`config.mk`:
```
export PLATFORM = ihp-sg13g2
export DESIGN_NAME = pool_argmax
export DESIGN_NICKNAME = d
export VERILOG_FILES = /design/src/rtl/argmax_pkg.sv /design/src/rtl/argmax_cmp.sv /design/src/rtl/pool_argmax.sv
export SDC_FILE = /design/constraint.sdc
export NUM_CORES = 1
export LEC_CHECK = 0
export BUFFER_PORTS_ARGS = -buffer_cell sg13g2_buf_2
export CAP_MARGIN = 30
export CORE_MARGIN = 24
export CORE_UTILIZATION = 50
export CTS_CLUSTER_DIAMETER = 80
export DETAILED_ROUTE_END_ITERATION = 8
export GPL_ROUTABILITY_DRIVEN = 0
export PLACE_DENSITY = 0.72
export SETUP_SLACK_MARGIN = 0.02
export SLEW_MARGIN = 20
export SYNTH_ARGS = -nofsm -noshare
export SYNTH_HDL_FRONTEND = slang
export SYNTH_SLANG_ARGS = --single-unit
```
`constraint.sdc`:
```
create_clock -name clk -period 4.3 [get_ports clk]
set_clock_uncertainty 0.1 [all_clocks]
set_input_delay 0.86 -clock clk [delete_from_list [all_inputs] [get_ports clk]]
set_output_delay 0.86 -clock clk [all_outputs]
set_load 0.01 [all_outputs]
```
`src/rtl/argmax_pkg.sv`:
```
// Shared defaults, score/index types and FSM state encoding
// for the pooled-score argmax block.
package argmax_pkg;

  localparam int NUM_CLASSES_DEF = 8;
  localparam int DATA_W_DEF      = 16;
  localparam int IDX_W_DEF       = $clog2(NUM_CLASSES_DEF);

  typedef logic [IDX_W_DEF-1:0]         class_idx_t;
  typedef logic signed [DATA_W_DEF-1:0] score_t;

  typedef enum logic [1:0] {
    IDLE,
    SCAN,
    DONE
  } state_e;

endpackage

```
`src/rtl/argmax_cmp.sv`:
```
// Signed strict-greater compare and select of one candidate
// against the running best; ties keep the incumbent.
module argmax_cmp
  import argmax_pkg::*;
#(
  parameter int DATA_W = DATA_W_DEF,
  parameter int IDX_W  = IDX_W_DEF
) (
  input  logic [DATA_W-1:0] cand,
  input  logic [IDX_W-1:0]  cand_idx,
  input  logic [DATA_W-1:0] best,
  input  logic [IDX_W-1:0]  best_idx,
  output logic [DATA_W-1:0] win_score,
  output logic [IDX_W-1:0]  win_idx
);

  logic gt;

  assign gt        = $signed(cand) > $signed(best);
  assign win_score = gt ? cand : best;
  assign win_idx   = gt ? cand_idx : best_idx;

endmodule

```
`src/rtl/pool_argmax.sv`:
```
// Sequential argmax over pooled class scores, one class per cycle.
// Define ARGMAX_SCORE_OUT_EN to expose the winning score on max_score.
module pool_argmax
  import argmax_pkg::*;
#(
  parameter int NUM_CLASSES = NUM_CLASSES_DEF,
  parameter int DATA_W      = DATA_W_DEF
) (
  input  logic                           clk,
  input  logic                           rst,
  input  logic                           start,
  input  logic [DATA_W-1:0]              scores [NUM_CLASSES],
  output logic                           busy,
  output logic                           done,
  output logic [$clog2(NUM_CLASSES)-1:0] class_idx
`ifdef ARGMAX_SCORE_OUT_EN
  ,
  output logic [DATA_W-1:0]              max_score
`endif
);

  localparam int IDX_W = $clog2(NUM_CLASSES);
  localparam int CNT_W = IDX_W + 1;

  state_e state_q, state_d;

  logic [DATA_W-1:0] bank [NUM_CLASSES];
  logic [DATA_W-1:0] best_q;
  logic [IDX_W-1:0]  best_idx_q;
  logic [CNT_W-1:0]  cnt_q;
  logic [DATA_W-1:0] win_score;
  logic [IDX_W-1:0]  win_idx;
  logic              last;

  assign last = cnt_q == CNT_W'(NUM_CLASSES - 1);
  assign busy = state_q != IDLE;
  assign done = state_q == DONE;

  argmax_cmp #(
    .DATA_W(DATA_W),
    .IDX_W (IDX_W)
  ) u_cmp (
    .cand     (bank[cnt_q[IDX_W-1:0]]),
    .cand_idx (cnt_q[IDX_W-1:0]),
    .best     (best_q),
    .best_idx (best_idx_q),
    .win_score(win_score),
    .win_idx  (win_idx)
  );

  always_ff @(posedge clk) begin
    if (rst) state_q <= IDLE;
    else     state_q <= state_d;
  end

  always_comb begin
    state_d = state_q;
    unique case (state_q)
      IDLE:    if (start) state_d = SCAN;
      SCAN:    if (last)  state_d = DONE;
      DONE:    state_d = IDLE;
      default: state_d = IDLE;
    endcase
  end

  // Scores are captured once; later input changes cannot disturb a scan.
  always_ff @(posedge clk) begin
    if (rst) begin
      for (int i = 0; i < NUM_CLASSES; i++) bank[i] <= '0;
      best_q     <= '0;
      best_idx_q <= '0;
      cnt_q      <= '0;
      class_idx  <= '0;
`ifdef ARGMAX_SCORE_OUT_EN
      max_score  <= '0;
`endif
    end else if (state_q == IDLE && start) begin
      bank       <= scores;
      best_q     <= scores[0];
      best_idx_q <= '0;
      cnt_q      <= CNT_W'(1);
    end else if (state_q == SCAN) begin
      best_q     <= win_score;
      best_idx_q <= win_idx;
      cnt_q      <= cnt_q + CNT_W'(1);
      if (last) begin
        class_idx <= win_idx;
`ifdef ARGMAX_SCORE_OUT_EN
        max_score <= win_score;
`endif
      end
    end
  end

endmodule

```
==> impl_metrics.ini <==
[sta]
tightest_slew_ns = 0.3823
post-route-min-period_ns = 2.928
fmax_ghz = 0.3416
maxSlewHeadroom_pct = 84.75
maxSlewViolCount = 0
setup_viol = 0
period_share_pct = 68.08
finalHoldViolCount = 0
setup_ws_ns = 1.372
drv_fanout = 1
rsz0062_at_grt = no
totalNegativeSetupSlack_ns = 0

[synth]
synth-simple-area-share_pct = 20.80
ys_types = 35
syn_avg_cell_area_um2 = 17.51
synth_area_leaders = dfrbpq_1, nand2_1, a21oi_1
synth_xor_area_share_pct = 1.263
synth_top_cells_by_count = nand2_1, dfrbpq_1, a21oi_1
ys.flop_type = dfrbpq_1
synth_seq_area_share_pct = 51.17
synth-compound-area-share_pct = 9.766
synth.top_cell.area_share_pct = 51.17
syn_inst = 853
synth_comb_area_leader = simple AND/OR/NAND/NOR gates
syn_area_mm2 = 0.01494
ys_warn_count = 1
synth_largest_area_cell = dfrbpq_1
synth.most_common_cell = nand2_1
synth_seq_cells = 156
synthMuxAreaShare_pct = 11.07

[floorplan]
die_height_um = 220.8
start_util_pct = 50.81
core_area_mm2 = 0.02939
taps = 0
row_count = 45
design.die.area_mm2 = 0.04877
io_pins = 136
die_w_um = 220.8

[pwr]
power_frac_seq_pct = 52.1
p_per_area_mw_per_mm2 = 215.8
swShare_pct = 17.52
vdd_ir_drop_max_mv = 5.929
clockPowerShare_pct = 39.7
p_comb_share_pct = 8.2
intPower_w = 0.003318
p_leak_nw = 769.3
p_sw_w = 0.0007051

[worst_setup_path]
slowest_delay_ns = 0.32
cp_common_cell = buf_1
endpoint_kind = register
reg2reg_depth = 14
critical_path_class = reg -> reg
worstSetupPathDepth = 14
worst-endpoint-required_ns = 4.45
crit_path_top_delay_cell = buf_1
cp_cell_sequence = buf_1, buf_1, mux4_1, mux2_1, nand2b_1, nand4_1, nand4_1, and3_1, nor4_2, a21oi_2, buf_1, buf_1, or4_1, nand3_1
worst-path-buf-inv = 4
critPathMaxFanout = 8
crit_path_start_kind = register
cp.arrival_ns = 3.08
cp_top_family = buffers and inverters

[routing]
ant_nets = 0
firstDrtPassIters = 5
wl_per_cell_um = 26.60
vias = 6810
viasPerCell = 5.605
drtIter0Drc = 344
routed_wl_mm = 32.32
route.detailed.drc = 0

[clocking]
tritoncts = built
cts_resized = 0
cts_buffers = 49
clkSinkCount = 156
hold_buffers = 0
clk_latency_ns = 0.37
root_buffer = buf_8
cts.htree.levels = 5
cts_setup_buffers = 0
clk_pin_slew_ns = 0.03
cts_max_path_buffers = 3

[global_routing]
grt_max_degree = 17
grt_pass1_wl_mm = 49.27
grt_pass1_vias = 7146
gr-total-overflow = 0
grt_use_total_pct = 8.914
antenna_found_initial = 0

[hold_path]
hold_depth = 2
hold_class = reg -> reg

[place]
dpl.hpwl_mm = 26.23
post-place-ws_ns = 1.412
io_buffers = 135
dp.cells = 1162

[cells_and_area]
diodes = 0
nFillCells = 1531
area_growth_pct = 24.83
fin_nets = 1344
fin_cells = 1215
drive_above_1_share_pct = 16.30

[status]
violations = max-fanout violations
status = finished, violations left

[flow_run]
max-cap-violations = 0
[worst paths after layout]
path	startpoint	endpoint	slack, ns
max	cnt_q[2]$_SDFFE_PP0P_	best_q[6]$_SDFFE_PP0P_	1.37
min	bank[61]$_SDFFE_PP0P_	bank[61]$_SDFFE_PP0P_	0.20
max reg2reg	cnt_q[2]$_SDFFE_PP0P_	best_q[6]$_SDFFE_PP0P_	1.37
min reg2reg	bank[61]$_SDFFE_PP0P_	bank[61]$_SDFFE_PP0P_	0.20
[cells by family (layout without fill, tap and decap cells)]
logic type      count (synthesis)  in the layout
simple gates                  383            383
xor+xnor                       13             13
other cells                     1            156
compound gates                156            156
mux                            61             61
flops                         156            156
buf+inv                        83            290
[layout make-up]
type | instances | area (um^2) | share of cell area [%]
clock buffer | 49 | 1504 | 8.067
inverter | 16 | 87.09 | 0.4671
timing repair buffer | 221 | 1851 | 9.926
sequential | 156 | 7642 | 40.99
tie | 156 | 1132 | 6.072
multi-input combinational | 613 | 6407 | 34.36
clock inverter | 4 | 21.77 | 0.1168
[power groups by stage]
stage                     logic [W]  registers, W  clock network [W]
final                      0.000330       0.00210            0.00160
after CTS                  0.000328       0.00210            0.00161
after global placement     0.000318       0.00211                  0
after detailed placement   0.000326       0.00211                  0
after global routing       0.000364       0.00210            0.00168
after floorplan            0.000242       0.00210                  0
[metrics by stage]
stage / hold WS (ns) / utilization, % / area, um^2 / power, W
floorplan: 0.1772 / - / 16060 / 0.002340
global placement: 0.1868 / 58.24 / 17120 / 0.002431
detailed placement: 0.1904 / 58.24 / 17120 / 0.002438
CTS: 0.1679 / 63.43 / 18640 / 0.004036
global route: 0.2118 / 63.43 / 18640 / 0.004144
finish: 0.1986 / 63.43 / 18640 / 0.004024
[worst min-delay path: stages (launching register included)]
cell	delay, ns
dfrbpq_1	0.17
nand2_1	0.03
a21oi_1	0.05
[layout by cell type, fill, tap and decap left out, drive strengths merged, types with 15 or more instances in the layout]
cell type  synthesis  layout
dfrbpq           156     156
nand3             15      15
tiehi              1     156
mux4              27      27
a21oi            137     137
nor2              22      22
mux2              34      34
buf               67     270
inv               16      20
nand2            273     273
[metal layers]
metal	vias up	track usage (%)	wire length (um)
Metal1	3616	-	-
Metal2	3073	21.67	16860
Metal3	119	14.69	14680
Metal4	2	0	752
Metal5	-	0	23
[registers in the layout (all words and copies together), names as in the netlist]
| name | flops |
|---|---|
| bank | 128 |
| best_q | 16 |
| cnt_q | 4 |
| best_idx_q | 3 |
| class_idx | 3 |
| state_q | 2 |
No activity file was read; power rests on OpenSTA's default activity.
